$ cat src/rtl/aes_in_packer_if.sv
// Plaintext word stream into aes_in_packer: valid/ready handshake with last-word marker.
interface aes_in_packer_if #(
  parameter int DATA_W = 32
) ();
  logic              s_valid_i;
  logic [DATA_W-1:0] s_data_i;
  logic              s_last_i;
  logic              s_ready_o;

  modport master (output s_valid_i, output s_data_i, output s_last_i, input s_ready_o);
  modport slave  (input s_valid_i, input s_data_i, input s_last_i, output s_ready_o);
endinterface

$ cat src/rtl/aes_in_packer.sv
// Packs DATA_W-bit plaintext words into 128-bit blocks, double-buffered, feeding the AES cipher.
// Optional zero padding of a short final block: define AES_PACK_ZERO_PAD_EN.
module aes_in_packer #(
  parameter int DATA_W = 32,
  parameter int CNT_W  = 16
) (
  input  logic             clk_i,
  input  logic             rst_ni,
  aes_in_packer_if.slave   s,
  output logic             aes_start_o,
  output logic [127:0]     plain_text_o,
  input  logic             aes_done_i,
  output logic             busy_o,
  output logic             pad_o,
  output logic [CNT_W-1:0] blk_cnt_o
);

  localparam int N  = 128 / DATA_W;
  localparam int CW = (N > 1) ? $clog2(N) : 1;

  typedef enum logic [1:0] {H_EMPTY, H_LOAD, H_BUSY} state_t;

  state_t        state, state_nxt;
  logic [127:0]  fill_reg, fill_nxt, hold_reg;
  logic [CW-1:0] cnt;
  logic          fill_full;
  logic          accept, blk_done, xfer, last_word, pad_now;

  assign accept     = s.s_valid_i && !fill_full;
  assign s.s_ready_o = !fill_full;
  assign blk_done   = (state == H_BUSY) && aes_done_i;
  // Fill-to-hold transfer only ever happens with a full fill buffer, so it never collides with an accept.
  assign xfer       = fill_full && ((state == H_EMPTY) || blk_done);

`ifdef AES_PACK_ZERO_PAD_EN
  logic fill_pad, hold_pad;
  assign pad_now = s.s_last_i && (int'(cnt) < N - 1);
  assign pad_o   = busy_o && hold_pad;
`else
  logic unused_last;
  assign unused_last = s.s_last_i;
  assign pad_now     = 1'b0;
  assign pad_o       = 1'b0;
`endif

  assign last_word = (int'(cnt) == N - 1) || pad_now;

  // Word i lands in bits [127-i*DATA_W -: DATA_W]; a padded last word zeroes everything after it.
  always_comb begin
    fill_nxt = fill_reg;
    for (int i = 0; i < N; i++) begin
      if (i == int'(cnt))
        fill_nxt[127-i*DATA_W -: DATA_W] = s.s_data_i;
      else if (pad_now && (i > int'(cnt)))
        fill_nxt[127-i*DATA_W -: DATA_W] = '0;
    end
  end

  // Fill buffer
  always_ff @(posedge clk_i or negedge rst_ni) begin
    if (!rst_ni) begin
      fill_reg  <= '0;
      cnt       <= '0;
      fill_full <= 1'b0;
    end else if (accept) begin
      fill_reg <= fill_nxt;
      if (last_word) begin
        fill_full <= 1'b1;
        cnt       <= '0;
      end else begin
        cnt <= cnt + CW'(1);
      end
    end else if (xfer) begin
      fill_full <= 1'b0;
    end
  end

  // Hold buffer and completed-block counter
  always_ff @(posedge clk_i or negedge rst_ni) begin
    if (!rst_ni) begin
      hold_reg  <= '0;
      blk_cnt_o <= '0;
    end else begin
      if (xfer)
        hold_reg <= fill_reg;
      if (blk_done)
        blk_cnt_o <= blk_cnt_o + CNT_W'(1);
    end
  end

`ifdef AES_PACK_ZERO_PAD_EN
  always_ff @(posedge clk_i or negedge rst_ni) begin
    if (!rst_ni) begin
      fill_pad <= 1'b0;
      hold_pad <= 1'b0;
    end else begin
      if (accept && last_word)
        fill_pad <= pad_now;
      if (xfer)
        hold_pad <= fill_pad;
    end
  end
`endif

  // Hold state machine: register
  always_ff @(posedge clk_i or negedge rst_ni) begin
    if (!rst_ni) state <= H_EMPTY;
    else         state <= state_nxt;
  end

  // Hold state machine: next state (done is ignored outside H_BUSY)
  always_comb begin
    state_nxt = state;
    case (state)
      H_EMPTY: if (fill_full) state_nxt = H_LOAD;
      H_LOAD:  state_nxt = H_BUSY;
      H_BUSY:  if (aes_done_i) state_nxt = fill_full ? H_LOAD : H_EMPTY;
      default: state_nxt = H_EMPTY;
    endcase
  end

  // Hold state machine: Moore outputs
  always_comb begin
    aes_start_o = (state == H_LOAD);
    busy_o      = (state != H_EMPTY);
  end

  assign plain_text_o = hold_reg;

endmodule

$ cat src/flat_wrapper.sv
// flat-port wrapper written by rule: the top's interface ports become plain ports
module aes_in_packer_flat 
#(
  parameter int DATA_W = 32,
  parameter int CNT_W  = 16
)
  (clk_i, rst_ni, aes_start_o, plain_text_o, aes_done_i, busy_o, pad_o, blk_cnt_o, s_s_valid_i, s_s_data_i, s_s_last_i, s_s_ready_o);
  aes_in_packer_if #(.DATA_W(DATA_W)) s_i ();
  input  logic clk_i;
  input  logic rst_ni;
  output logic aes_start_o;
  output logic [127:0] plain_text_o;
  input  logic aes_done_i;
  output logic busy_o;
  output logic pad_o;
  output logic [CNT_W-1:0] blk_cnt_o;
  input wire logic [$bits(s_i.s_valid_i)-1:0] s_s_valid_i;
  input wire logic [$bits(s_i.s_data_i)-1:0] s_s_data_i;
  input wire logic [$bits(s_i.s_last_i)-1:0] s_s_last_i;
  output wire logic [$bits(s_i.s_ready_o)-1:0] s_s_ready_o;
  assign s_i.s_valid_i = s_s_valid_i;
  assign s_i.s_data_i = s_s_data_i;
  assign s_i.s_last_i = s_s_last_i;
  assign s_s_ready_o = s_i.s_ready_o;
  aes_in_packer #(.DATA_W(DATA_W), .CNT_W(CNT_W)) u_core (.clk_i(clk_i), .rst_ni(rst_ni), .s(s_i), .aes_start_o(aes_start_o), .plain_text_o(plain_text_o), .aes_done_i(aes_done_i), .busy_o(busy_o), .pad_o(pad_o), .blk_cnt_o(blk_cnt_o));
endmodule
$ cat config.mk
export PLATFORM = asap7
export DESIGN_NAME = aes_in_packer_flat
export DESIGN_NICKNAME = d
export VERILOG_FILES = /design/src/rtl/aes_in_packer_if.sv /design/src/rtl/aes_in_packer.sv /design/src/flat_wrapper.sv
export SDC_FILE = /design/constraint.sdc
export NUM_CORES = 1
export LEC_CHECK = 0
export ABC_AREA = 1
export ABC_CLOCK_PERIOD_IN_PS = 180
export BUFFER_PORTS_ARGS = -buffer_cell BUFx3_ASAP7_75t_R
export CORE_MARGIN = 1
export CORE_UTILIZATION = 25
export CORNER = BC
export DETAILED_ROUTE_END_ITERATION = 10
export PLACE_DENSITY = 0.5
export SLEW_MARGIN = 40
export SYNTH_ARGS = -nofsm -noshare
export SYNTH_HDL_FRONTEND = slang
export SYNTH_SLANG_ARGS = --single-unit
export TNS_END_PERCENT = 100
$ cat constraint.sdc
# times in ps, capacitances in fF
create_clock -name clk_i -period 180 [get_ports clk_i]
set_clock_uncertainty 5 [all_clocks]
set_input_delay 9 -clock clk_i [delete_from_list [all_inputs] [get_ports clk_i]]
set_output_delay 9 -clock clk_i [all_outputs]
set_load 5 [all_outputs]
; ---- After elaboration in Yosys (flattened, before gate mapping)
; Index checks and enable logic that the tools add are counted.
[classes]
n_addsub = 2
reduce_logical = 15
n_mux = 11
eq_ne = 9
[op_table]
columns = operator, count
row1 = 2-to-1 mux 32 bit, 3
row2 = "adder 16 x 1 -> 16 bit, second input constant", 1
row3 = AND reduction 2 bit, 6
row4 = 2-to-1 mux 2 bit, 3
row5 = case mux 2 bit (3 select lines), 1
row6 = "== test 2 x 1 -> 1 bit, second input constant", 2
row7 = "== test 2 bit, first input constant", 2
row8 = zero test 2 bit, 2
row9 = 2-to-1 mux 1 bit, 4
row10 = "!= test 2 bit, second input constant", 2
row11 = nonzero test 2 bit, 2
row12 = logical AND 1 bit, 3
row13 = "adder 2 x 1 -> 2 bit, second input constant", 1
row14 = "== test 1 x 2 -> 1 bit, first input constant", 1
row15 = "== test 2 bit, second input constant", 1
row16 = "!= test 2 x 1 -> 1 bit, second input constant", 1
row17 = zero test 1 bit, 1
row18 = logical OR 1 bit, 1
[word_totals]
out_inout_bits = 148
ff_bits = 277

; ---- Logic depth before layout (Yosys ltp)
; Gate-level depths: netlist of run 1.
[depth]
ltp_word = 6
mapped_depth = 6
mapped_depth_nobuf = 6

; ---- Worst setup path before layout of run 1
; OpenSTA, ideal clock, no wires.
[synth_timing]
kind = flip-flop to flip-flop
startpoint = register u_core.fill_full
endpoint = register u_core.fill_reg[127]
stages_incl_launch_ff = 5
arrival_time_ps = 168.6
setup_slack_ps = -8.3
setup_ps = 14.7
path_buffers = 1
cell_sequence = DFFASRHQNx1 -> AND2x4 -> NAND3x1 -> BUFx2 -> OA21x2
[synth_via]
elab_chain_cells = 3
[synth_lines]
columns = element, line_no
row1 = "start, declared", aes_in_packer.sv:26  ; logic fill_full;
row2 = "start signal, assigned", aes_in_packer.sv:64  ; fill_full <= 1'b0;
row3 = "start signal, assigned", aes_in_packer.sv:68  ; fill_full <= 1'b1;
row4 = "start signal, assigned", aes_in_packer.sv:74  ; fill_full <= 1'b0;
row5 = zero test 1 bit, aes_in_packer.sv:29  ; assign accept = s.s_valid_i && !fill_full;
row6 = logical AND 1 bit, aes_in_packer.sv:29
row7 = AND reduction 2 bit (no line), n/a
row8 = "end signal, assigned", aes_in_packer.sv:66  ; fill_reg <= fill_nxt;
row9 = "end, declared", aes_in_packer.sv:24  ; logic [127:0] fill_reg, fill_nxt, hold_reg;
; Every way passes these cells.
; A chain may end at the register's enable or synchronous reset.

; ---- Worst setup path in the final report of run 1
[layout_timing]
startpoint = register u_core.state[1]
endpoint = register u_core.hold_reg[31] (netlist: u_core.plain_text_o[31])
[layout_via]
elab_chain_cells = 4
[layout_lines]
columns = element, line_no
row1 = "start, declared", aes_in_packer.sv:23  ; state_t state, state_nxt;
row2 = "start signal, assigned", aes_in_packer.sv:108  ; else state <= state_nxt;
row3 = == test 2 bit, aes_in_packer.sv:31  ; assign blk_done = (state == H_BUSY) && aes_done_i;
row4 = logical AND 1 bit, aes_in_packer.sv:31
row5 = logical OR 1 bit *, aes_in_packer.sv:33  ; assign xfer = fill_full && ((state == H_EMPTY) || blk_done);
row6 = logical AND 1 bit *, aes_in_packer.sv:33
row7 = "end signal, assigned", aes_in_packer.sv:85  ; hold_reg <= fill_reg;
row8 = "end, declared", aes_in_packer.sv:24
; Mark *: on every way between the ends. The rest lies on a longest branch, timed or not.

==> results of run 1 <==
[synth_stat cells, types with 4 or more instances]
cell         count
AND2x2           4
AND3x1           4
AO21x1         229
BUFx2           23
BUFx3           16
BUFx6f          16
DFFASRHQNx1    277
INVx1          156
NAND2x1         48
NAND3x1          6
NOR2x1         247
OA21x2          33
XOR2x2          11
[path summary, 6_finish.rpt]
path	to	start	slack [ps]	cells after the start
setup / recovery	u_core.plain_text_o[31]$_DFFE_PN0P_	u_core.state[1]$_DFFE_PN0P_	-0.5	6
max in group asynchronous	u_core.plain_text_o[13]$_DFFE_PN0P_	rst_ni	81	6
hold reg to reg	u_core.plain_text_o[59]$_DFFE_PN0P_	u_core.fill_reg[59]$_DFFE_PN0P_	43	2
hold / removal	u_core.fill_reg[65]$_DFFE_PN0P_	rst_ni	1	5
setup reg to reg	u_core.plain_text_o[31]$_DFFE_PN0P_	u_core.state[1]$_DFFE_PN0P_	-0.5	6
min in group clk_i	u_core.fill_reg[85]$_DFFE_PN0P_	s_s_data_i[21]	1	6
[worst reg2reg max path, stage by stage, from the launching register on]
cell	delay (ps)
DFFASRHQNx1	46
OA21x2	26
NAND2x2	21
BUFx6f	24
BUFx12f	22
NOR2x1	16
AO21x1	17
[layout make-up]
type,count,area [um2],share of cell area (%)
Multi-Input combinational cell,593,55.0,23.7
Timing Repair Buffer,432,38.7,16.7
Tie cell,278,12.2,5.25
Tap cell,241,7.03,3.03
Clock buffer,25,6.43,2.77
Inverter,158,7.00,3.02
Sequential cell,277,105,45.3
Clock inverter,4,0.394,0.170
[cells by family (layout without fill, tap and decap cells)]
logic type,Yosys count,in the layout,synth area share (%)
compound gates,266,266,13.9
simple gates,316,316,16.7
xor+xnor,11,11,1.03
other cells,2,278,0.0509
buf+inv,214,619,7.25
flops,277,277,61.1
[metrics by stage]
stage / util [%] / cell area, um2 / setup TNS [ps]
2_1_floorplan: - / 184 / -45.7
3_3_place_gp: 30.7 / 208 / -109
3_5_place_dp: 30.7 / 208 / -28.2
6_report: 34.1 / 232 / -1.29
5_1_grt: 34.1 / 232 / -511
4_1_cts: 33.6 / 228 / -0.541
[metal layers]
layer	routed length [um]	global-route usage [%]	up-vias
M3	1790	10.9	512
M4	328	1.70	110
M1	-	-	4392
M6	0	0	0
M5	104	1.11	0
M2	1680	14.6	6617
M7	0	0	-
[what timing repair did]
action | CTS | global route
pin swaps | 0 | 6
endpoints found under the hold margin | 427 | 0
hold buffers | 170 | 0
cloned | 0 | 9
endpoints found under the setup margin | 78 | 132
setup buffers | 2 | 9
resized for setup | 4 | 42
[power by group through the flow]
stage | registers, mW | logic, mW | clock network [mW]
6_report | 4.57 | 5.85 | 1.86
5_1_grt | 4.63 | 6.13 | 1.96
4_1_cts | 4.58 | 5.65 | 1.90
3_5_place_dp | 4.63 | 5.52 | 0
3_3_place_gp | 4.63 | 5.50 | 0
2_1_floorplan | 4.59 | 4.13 | 0
==> impl_metrics.py, run 1 <==
metrics = {
    "sta": {
        "min_period_ps": 180,
        "fmax_mhz": 5540,
        "drv_slew": 0,
        "tightest_slew_ps": 147,
        "hold_viol": 0,
        "rsz0062_at_grt": "yes",
        "layout_setup_ws_ps": -0.493,
        "worst_hold_slack_ps": 1.01,
        "finalCritPeriodShare_pct": 100,
        "setup_viol": 3,
        "slew_headroom_pct": 54.0,
    },
    "worst_setup_path": {
        "cp_slowest_cell": "DFFASRHQNx1",
        "path_class": "flip-flop to flip-flop",
        "worst_path_dominant_cell_family": "flip-flops",
        "cp.required_ps": 236,
        "cp-start-kind": "flip-flop",
        "worstPathArrival_ps": 236,
        "worstPathCellList": "OA21x2 -> NAND2x2 -> BUFx6f -> BUFx12f -> NOR2x1 -> AO21x1",
        "crit_path_end_kind": "flip-flop",
        "crit_buf_inv": 2,
        "cp_max_fo": 20,
        "crit_path_max_incr_delay_ps": 46,
    },
    "layout": {
        "nNetsFinal": 1794,
        "diodes": 0,
        "drive_above_1_share_pct": 29.7,
        "final_cell_mix": "277 x DFFASRHQNx1, 277 x TIEHIx1, 243 x NOR2x1",
        "areaGrowthSynthToFinish_pct": 34.8,
        "final_cells": 2008,
        "fillers": 3135,
    },
    "synthesis": {
        "synthArstFlopShare_pct": 100,
        "seq_area_frac_synth_pct": 61.1,
        "synth_area_um2": 172,
        "avgSynthCellArea_um2": 0.158,
        "ys.flop_type": "DFFASRHQNx1",
        "ys_warn_count": 1,
        "syn-instance-count": 1086,
        "ys_ff_latch": 277,
        "synth_top_area_share_pct": 61.1,
        "ys_top_cells_by_area": "DFFASRHQNx1 61%, NOR2x1 13%, AO21x1 12%, INVx1 4.0%, NAND2x1 2.4%",
        "ys_types": 24,
        "synth_top_area_cell": "DFFASRHQNx1",
    },
    "worst_hold_path": {
        "hold_class": "input port to asynchronous set/reset pin",
    },
    "route": {
        "drt_iter0_markers": 255,
        "via_per_inst": 5.79,
        "wire_per_inst_um": 1.94,
        "routed_wl_um": 3910,
        "ant_nets": 0,
        "drt_first_pass_iters": 4,
        "drc": 0,
        "vias": 11600,
    },
    "global_route": {
        "grt_first_pass_wirelength_um": 5990,
        "overflow": 0,
        "grt_use_total_pct": 5.76,
        "grt_max_degree": 51,
        "grt_pass1_vias": 10900,
    },
    "clock_tree": {
        "cts_sinks": 277,
        "cts_max_path_buffers": 3,
        "cts_made_buffers": 17,
        "tritoncts": "done",
        "h-tree-depth": 1,
        "clkTransAtPathRegs_ps": 14,
        "root_buffer": "BUFx8",
        "clock_latency_ps": 68,
    },
    "power": {
        "irDropWorstVdd_mv": 15.3,
        "p_sw_mw": 4.63,
        "seqPwrFrac_pct": 37.2,
        "internal-power_mw": 7.64,
        "leakage_nw": 107,
        "pwr-share-clk_pct": 15.1,
        "p_comb_share_pct": 47.6,
        "power_density_nw_per_um2": 53000,
        "total_power_mw": 12.3,
        "sw_frac_of_total_pct": 37.7,
    },
    "job": {
        "max-cap-violations": 0,
    },
    "placement": {
        "placedCellCount": 1789,
        "dp_slack_ps": -2.95,
        "dp.final_hpwl_um": 2630,
        "portBuffers": 182,
        "globalplace.congestion": 0.534,
    },
    "die": {
        "fp.dieH_um": 28.2,
        "num_rows": 96,
        "die_w_um": 28.2,
        "coreArea_um2": 679,
        "initial_core_util_pct": 25.3,
        "die-area_um2": 796,
        "io_pins": 185,
    },
    "run_status": {
        "violations": "negative setup slack",
        "status": "finished, violations left",
    },
}
No activity file was read; power rests on OpenSTA's default activity.
==> run 2: changes to the inputs <==
--- a/config.mk
+++ b/config.mk
@@ -6,13 +6,13 @@
 export NUM_CORES = 1
 export LEC_CHECK = 0
 export ABC_AREA = 1
-export ABC_CLOCK_PERIOD_IN_PS = 180
+export ABC_CLOCK_PERIOD_IN_PS = 230
 export BUFFER_PORTS_ARGS = -buffer_cell BUFx3_ASAP7_75t_R
 export CORE_MARGIN = 1
 export CORE_UTILIZATION = 25
 export CORNER = BC
 export DETAILED_ROUTE_END_ITERATION = 10
-export PLACE_DENSITY = 0.5
+export PLACE_DENSITY = 0.48
 export SLEW_MARGIN = 40
 export SYNTH_ARGS = -nofsm -noshare
 export SYNTH_HDL_FRONTEND = slang
==> constraint.sdc (replaced) <==
# times in ps, capacitances in fF
create_clock -name clk_i -period 230 [get_ports clk_i]
set_clock_uncertainty 5 [all_clocks]
set_input_delay 11.5 -clock clk_i [delete_from_list [all_inputs] [get_ports clk_i]]
set_output_delay 11.5 -clock clk_i [all_outputs]
set_load 5 [all_outputs]
==> run 2 against run 1 <==
Against the previous run: the flow finishes with violations (negative hold slack); total power decreased by 23%; clock power decreased by 23%; cell area decreased by 2.2%; first-iteration DRC count increased by 27%; sequential cell count unchanged; critical endpoint is now u_core.fill_reg[69]$_DFFE_PN0P_; largest power group unchanged.
==> impl_metrics.py, run 2 (synthesis results as in run 1) <==
metrics = {
    "run_status": {
        "status": "finished, violations left",
        "violations": "negative hold slack",
    },
    "sta": {
        "hold_viol": 2,
        "setup_viol": 0,
        "worst_hold_slack_ps": -1.95,
        "fmax_mhz": 4680,
        "slew_headroom_pct": 61.6,
        "rsz0062_at_grt": "no",
        "tightest_slew_ps": 123,
        "setup_tns_ps": 0,
        "drv_slew": 0,
        "finalCritPeriodShare_pct": 92.9,
        "min_period_ps": 214,
    },
    "die": {
        "io_pins": 185,
        "coreArea_um2": 679,
        "num_rows": 96,
        "die-area_um2": 796,
        "initial_core_util_pct": 25.3,
        "fp.dieH_um": 28.2,
        "die_w_um": 28.2,
    },
    "clock_tree": {
        "clock_latency_ps": 70,
        "cts_setup_buffers": 0,
        "cts_made_buffers": 17,
        "cts_max_path_buffers": 3,
        "root_buffer": "BUFx8",
        "cts_sinks": 277,
        "tritoncts": "done",
        "h-tree-depth": 1,
        "clkTransAtPathRegs_ps": 15,
    },
    "route": {
        "routed_wl_um": 3800,
        "drt_iter0_markers": 325,
        "vias": 11400,
        "drt_first_pass_iters": 3,
        "via_per_inst": 5.75,
        "drt-m2-wl_um": 1610,
        "ant_nets": 0,
        "drc": 0,
        "wl_m3_um": 1790,
        "wl_m4_um": 285,
        "wire_per_inst_um": 1.92,
    },
    "global_route": {
        "grt_first_pass_wirelength_um": 5930,
        "grt_max_degree": 53,
        "grt_pass1_vias": 10800,
        "overflow": 0,
        "grt_use_total_pct": 5.72,
    },
    "layout": {
        "drive_above_1_share_pct": 28.3,
        "seq_area_um2": 105,
        "fillers": 3238,
        "diodes": 0,
        "areaGrowthSynthToFinish_pct": 31.8,
        "multi_input_area_um2": 54.6,
        "post-route-util_pct": 33.4,
        "final_cell_mix": "277 x DFFASRHQNx1, 277 x TIEHIx1, 247 x NOR2x1",
        "nNetsFinal": 1769,
        "fin_area_um2": 227,
    },
    "job": {
        "max-cap-violations": 0,
    },
    "worst_setup_path": {
        "worstPathArrival_ps": 260,
        "cp.required_ps": 276,
        "cp-start-kind": "flip-flop",
        "path_class": "flip-flop to flip-flop",
        "cp_max_fo": 23,
        "crit_path_end_kind": "flip-flop",
    },
    "worst_hold_path": {
        "hold_class": "input port to asynchronous set/reset pin",
    },
    "power": {
        "irDropWorstVdd_mv": 8.27,
        "leakage_nw": 100,
        "power_density_nw_per_um2": 41600,
    },
    "placement": {
        "globalplace.congestion": 0.536,
        "dpl_cell_area_um2": 207,
        "dp.final_hpwl_um": 2580,
        "portBuffers": 182,
    },
}
==> run 2: cell count changes in the layout (fill, tap and decap cells not counted), moves of 4 or more <==
cell     previous run  this run
BUFx12f             9         0
BUFx2             171       181
BUFx3             218       204
BUFx4f              4         0
BUFx6f             28        21
NOR2x1            243       247
NOR2x2              5         1
==> run 2: final cells by class <==
class	count	share of cell area, %
sequential	277	46.4
multi-input combinational	593	24.1
timing repair buffer	407	15.1
tie	278	5.37
tap	241	3.10
inverter	158	3.06
clock buffer	22	2.65
clock inverter	6	0.257
==> run 2: through the flow <==
| step | total power, mW | cells | setup WS [ps] | hold slack (ps) |
|---|---|---|---|---|
| finish | 9.42 | 1982 | 16.3 | -1.95 |
| CTS | 9.51 | 1981 | 15.0 | 0.0154 |
| floorplan | 6.81 | 1362 | 41.7 | -10.4 |
| global route | 9.76 | 1982 | 5.85 | 0.387 |
| global placement | 7.86 | 1773 | 34.0 | 14.8 |
| detailed placement | 7.87 | 1773 | 31.3 | 15.1 |
==> run 2: final timing paths <==
| path | start | to | slack (ps) | depth (start not counted) |
|---|---|---|---|---|
| worst max-delay path | u_core.cnt[0]$_DFFE_PN0P_ | u_core.fill_reg[69]$_DFFE_PN0P_ | 16 | 6 |
| worst min-delay path | rst_ni | u_core.fill_reg[122]$_DFFE_PN0P_ | -2 | 5 |
| worst max register to register | u_core.cnt[0]$_DFFE_PN0P_ | u_core.fill_reg[69]$_DFFE_PN0P_ | 16 | 6 |
| worst min register to register | u_core.blk_cnt_o[3]$_DFFE_PN0P_ | u_core.blk_cnt_o[3]$_DFFE_PN0P_ | 42 | 1 |
| max in group asynchronous | rst_ni | u_core.fill_reg[101]$_DFFE_PN0P_ | 132 | 6 |
| min in group clk_i | s_s_data_i[31] | u_core.fill_reg[95]$_DFFE_PN0P_ | 3 | 6 |
==> run 2: critical path, cell delays in order, from the launching register on <==
cell         delay [ps]
DFFASRHQNx1          53
INVx1                20
AND3x4               33
BUFx6f               22
NOR2x1               14
AO21x1               13
BUFx2                13
==> run 2: metal layers <==
layer	GRT usage [%]	up-vias	part of all wire [%]
M7	0	-	0
M1	-	4341	-
M5	1.12	0	2.8
M4	1.66	105	7.5
M2	13.8	6493	42
M6	0	0	0
M3	11.4	455	47
==> run 2: report_power, final <==
| part | leakage [nW] | internal (mW) | switching, mW | total [mW] |
|---|---|---|---|---|
| logic | 61.7 | 2.02 | 2.39 | 4.41 |
| clock network | 6.39 | 0.751 | 0.674 | 1.43 |
| registers | 32.1 | 3.06 | 0.528 | 3.59 |
| total | 100 | 5.83 | 3.59 | 9.42 |
==> run 2: timing repair <==
action / 4_1_cts / 5_1_grt
endpoints found under the hold margin: 397 / 2
endpoints found under the setup margin: 0 / 2
hold buffers: 180 / 1
resized for setup: 0 / 1
==> run 3: changes to the inputs <==
--- a/config.mk
+++ b/config.mk
@@ -5,14 +5,14 @@
 export SDC_FILE = /design/constraint.sdc
 export NUM_CORES = 1
 export LEC_CHECK = 0
-export ABC_AREA = 1
+export ABC_AREA = 0
 export ABC_CLOCK_PERIOD_IN_PS = 230
-export BUFFER_PORTS_ARGS = -buffer_cell BUFx3_ASAP7_75t_R
 export CORE_MARGIN = 1
 export CORE_UTILIZATION = 25
 export CORNER = BC
 export DETAILED_ROUTE_END_ITERATION = 10
-export PLACE_DENSITY = 0.48
+export DONT_BUFFER_PORTS = 1
+export PLACE_DENSITY = 0.46
 export SLEW_MARGIN = 40
 export SYNTH_ARGS = -nofsm -noshare
 export SYNTH_HDL_FRONTEND = slang
==> run 3 against run 2 <==
Against the previous run: the flow now finishes without violations; global-route usage down 0.15 points; die area down 1.1%; non-clock buffer count down 111; critical endpoint is now u_core.plain_text_o[52]$_DFFE_PN0P_; utilization down 1.5 points; cell count down 7.4%; critical path depth down 1; clock power about the same; synthesized cell count down 3.0%; cell area down 5.1%; via count down 4.9%; worst hold slack better by 8.1 ps; critical path type unchanged; synthesized area down 1.2%.
==> impl_metrics.py, run 3 <==
metrics = {
    "run_status": {
        "status": "finished clean",
    },
    "placement": {
        "placedCellCount": 1548,
        "dpl_cell_area_um2": 189,
        "portBuffers": 0,
        "dp.final_hpwl_um": 2360,
        "globalplace.congestion": 0.523,
    },
    "layout": {
        "nNetsFinal": 1621,
        "fillers": 3142,
        "final_cells": 1835,
        "post-route-util_pct": 31.9,
        "diodes": 0,
        "drive_above_1_share_pct": 32.3,
        "areaGrowthSynthToFinish_pct": 26.6,
        "fin_area_um2": 215,
        "final_cell_mix": "277 x DFFASRHQNx1, 277 x TIEHIx1, 259 x BUFx2",
    },
    "synthesis": {
        "synth_top_area_share_pct": 61.8,
        "ys_top_cells_by_area": "DFFASRHQNx1 62%, OA21x2 9.6%, NAND2x1 8.3%, AO21x1 5.0%, NOR2x1 5.0%",
        "synth_area_um2": 170,
        "ys_warn_count": 1,
        "ys.flop_type": "DFFASRHQNx1",
        "syn-instance-count": 1053,
        "ys_ff_latch": 277,
        "synthTopCellsByCount": "277 x DFFASRHQNx1, 161 x NAND2x1, 160 x OA21x2",
        "avgSynthCellArea_um2": 0.161,
        "yosysMostFrequentCell": "DFFASRHQNx1",
        "seq_area_frac_synth_pct": 61.8,
        "synthArstFlopShare_pct": 100,
        "ys_types": 26,
        "synth_top_area_cell": "DFFASRHQNx1",
    },
    "clock_tree": {
        "cts_max_path_buffers": 3,
        "tritoncts": "done",
        "h-tree-depth": 1,
        "clock_latency_ps": 66,
        "cts_setup_buffers": 0,
        "clkTransAtPathRegs_ps": 14,
        "cts_made_buffers": 17,
        "root_buffer": "BUFx8",
        "cts_sinks": 277,
    },
    "route": {
        "drt_iter0_markers": 156,
        "vias": 10800,
        "wire_per_inst_um": 2.00,
        "drc": 0,
        "routed_wl_um": 3670,
        "ant_nets": 0,
        "via_per_inst": 5.90,
        "drt_first_pass_iters": 4,
    },
    "sta": {
        "setup_viol": 0,
        "rsz0062_at_grt": "no",
        "min_period_ps": 213,
        "hold_viol": 0,
        "finalCritPeriodShare_pct": 92.4,
        "fmax_mhz": 4700,
        "setup_tns_ps": 0,
        "drv_slew": 0,
        "tightest_slew_ps": 192,
        "slew_headroom_pct": 40.1,
    },
    "die": {
        "coreArea_um2": 675,
        "num_rows": 96,
        "io_pins": 185,
        "fp.dieH_um": 28.1,
        "initial_core_util_pct": 25.2,
        "die_w_um": 28.1,
        "die-area_um2": 787,
    },
    "worst_setup_path": {
        "crit_path_end_kind": "flip-flop",
        "cp_max_fo": 22,
        "worstPathArrival_ps": 259,
        "cp.required_ps": 277,
        "path_class": "flip-flop to flip-flop",
        "cp-start-kind": "flip-flop",
    },
    "power": {
        "p_sw_mw": 3.32,
        "power_density_nw_per_um2": 41300,
        "pwr-share-clk_pct": 16.0,
        "leakage_nw": 99.5,
        "seqPwrFrac_pct": 40.8,
        "irDropWorstVdd_mv": 14.1,
        "total_power_mw": 8.89,
        "sw_frac_of_total_pct": 37.4,
        "p_comb_share_pct": 43.2,
        "internal-power_mw": 5.57,
    },
    "worst_hold_path": {
        "hold_class": "input port to flip-flop",
    },
    "global_route": {
        "grt_max_degree": 118,
        "grt_first_pass_wirelength_um": 5690,
        "overflow": 0,
        "grt_use_total_pct": 5.57,
        "grt_pass1_vias": 10200,
    },
    "job": {
        "max-cap-violations": 0,
    },
}
[run 3: per-stage QoR]
stage	worst slack (ps)	hold WS, ps
floorplan	26.1	-10.4
global placement	23.0	-2.38
detailed placement	23.2	-9.23
CTS	21.5	0.529
global route	8.34	1.76
finish	17.5	6.10
[run 3: power groups by stage]
stage | Clock (mW) | Combinational [mW] | Sequential (mW)
after floorplan | 0 | 3.15 | 3.62
after global placement | 0 | 3.43 | 3.68
after detailed placement | 0 | 3.49 | 3.67
after CTS | 1.46 | 3.87 | 3.64
after global routing | 1.50 | 4.04 | 3.67
final | 1.42 | 3.84 | 3.63
[run 3: routing by layer]
layer  share of wire, %  vias up  GRT usage [%]  wire length [um]
M1                    -     4036              -                 -
M2                   40     6181           12.8              1460
M3                   47      492           11.2              1740
M4                  9.7      123           2.13               357
M5                  3.1        0           1.16               113
M6                    0        0              0                 0
M7                    0        -              0                 0
[run 3: worst paths after layout]
path / slack, ps / startpoint / endpoint / cells past startpoint
setup / recovery: 17 / u_core.state[0]$_DFFE_PN0P_ / u_core.plain_text_o[52]$_DFFE_PN0P_ / 5
max in group asynchronous: 110 / rst_ni / u_core.plain_text_o[81]$_DFFE_PN0P_ / 7
hold reg to reg: 36 / u_core.fill_reg[85]$_DFFE_PN0P_ / u_core.plain_text_o[85]$_DFFE_PN0P_ / 2
setup reg to reg: 17 / u_core.state[0]$_DFFE_PN0P_ / u_core.plain_text_o[52]$_DFFE_PN0P_ / 5
hold / removal: 6 / aes_done_i / u_core.fill_full$_DFFE_PN0P_ / 6
min in group asynchronous: 11 / rst_ni / u_core.fill_reg[94]$_DFFE_PN0P_ / 6
[run 3: cell type report]
cell class	count	area, um2	area share, %
Sequential cell	277	105	48.9
Multi-Input combinational cell	565	53.6	24.9
Timing Repair Buffer	296	24.0	11.2
Tie cell	278	12.2	5.66
Tap cell	241	7.03	3.27
Inverter	149	6.52	3.03
Clock buffer	25	6.23	2.90
Clock inverter	4	0.379	0.176
[run 3: timing repair]
action,CTS,global route
setup endpoints to repair,0,0
resized for setup,0,0
endpoints found under the hold margin,426,5
hold buffers,255,1
[run 3: cell families (layout without fill, tap and decap cells)]
kind of cell | Yosys count | after routing | synth area share (%)
other | 2 | 278 | 0.0515
flip-flops | 277 | 277 | 61.8
XOR/XNOR | 15 | 15 | 1.46
buffers and inverters | 209 | 474 | 6.59
AND/OR/NAND/NOR | 288 | 288 | 15.1
AO/OA/AOI/OAI | 262 | 262 | 15.0
[run 3: worst max-delay path: stages (launching register included)]
cell         delay, ps
DFFASRHQNx1         57
OA211x2             41
BUFx6f              17
BUFx3               32
NAND2x1             14
OA21x2              17
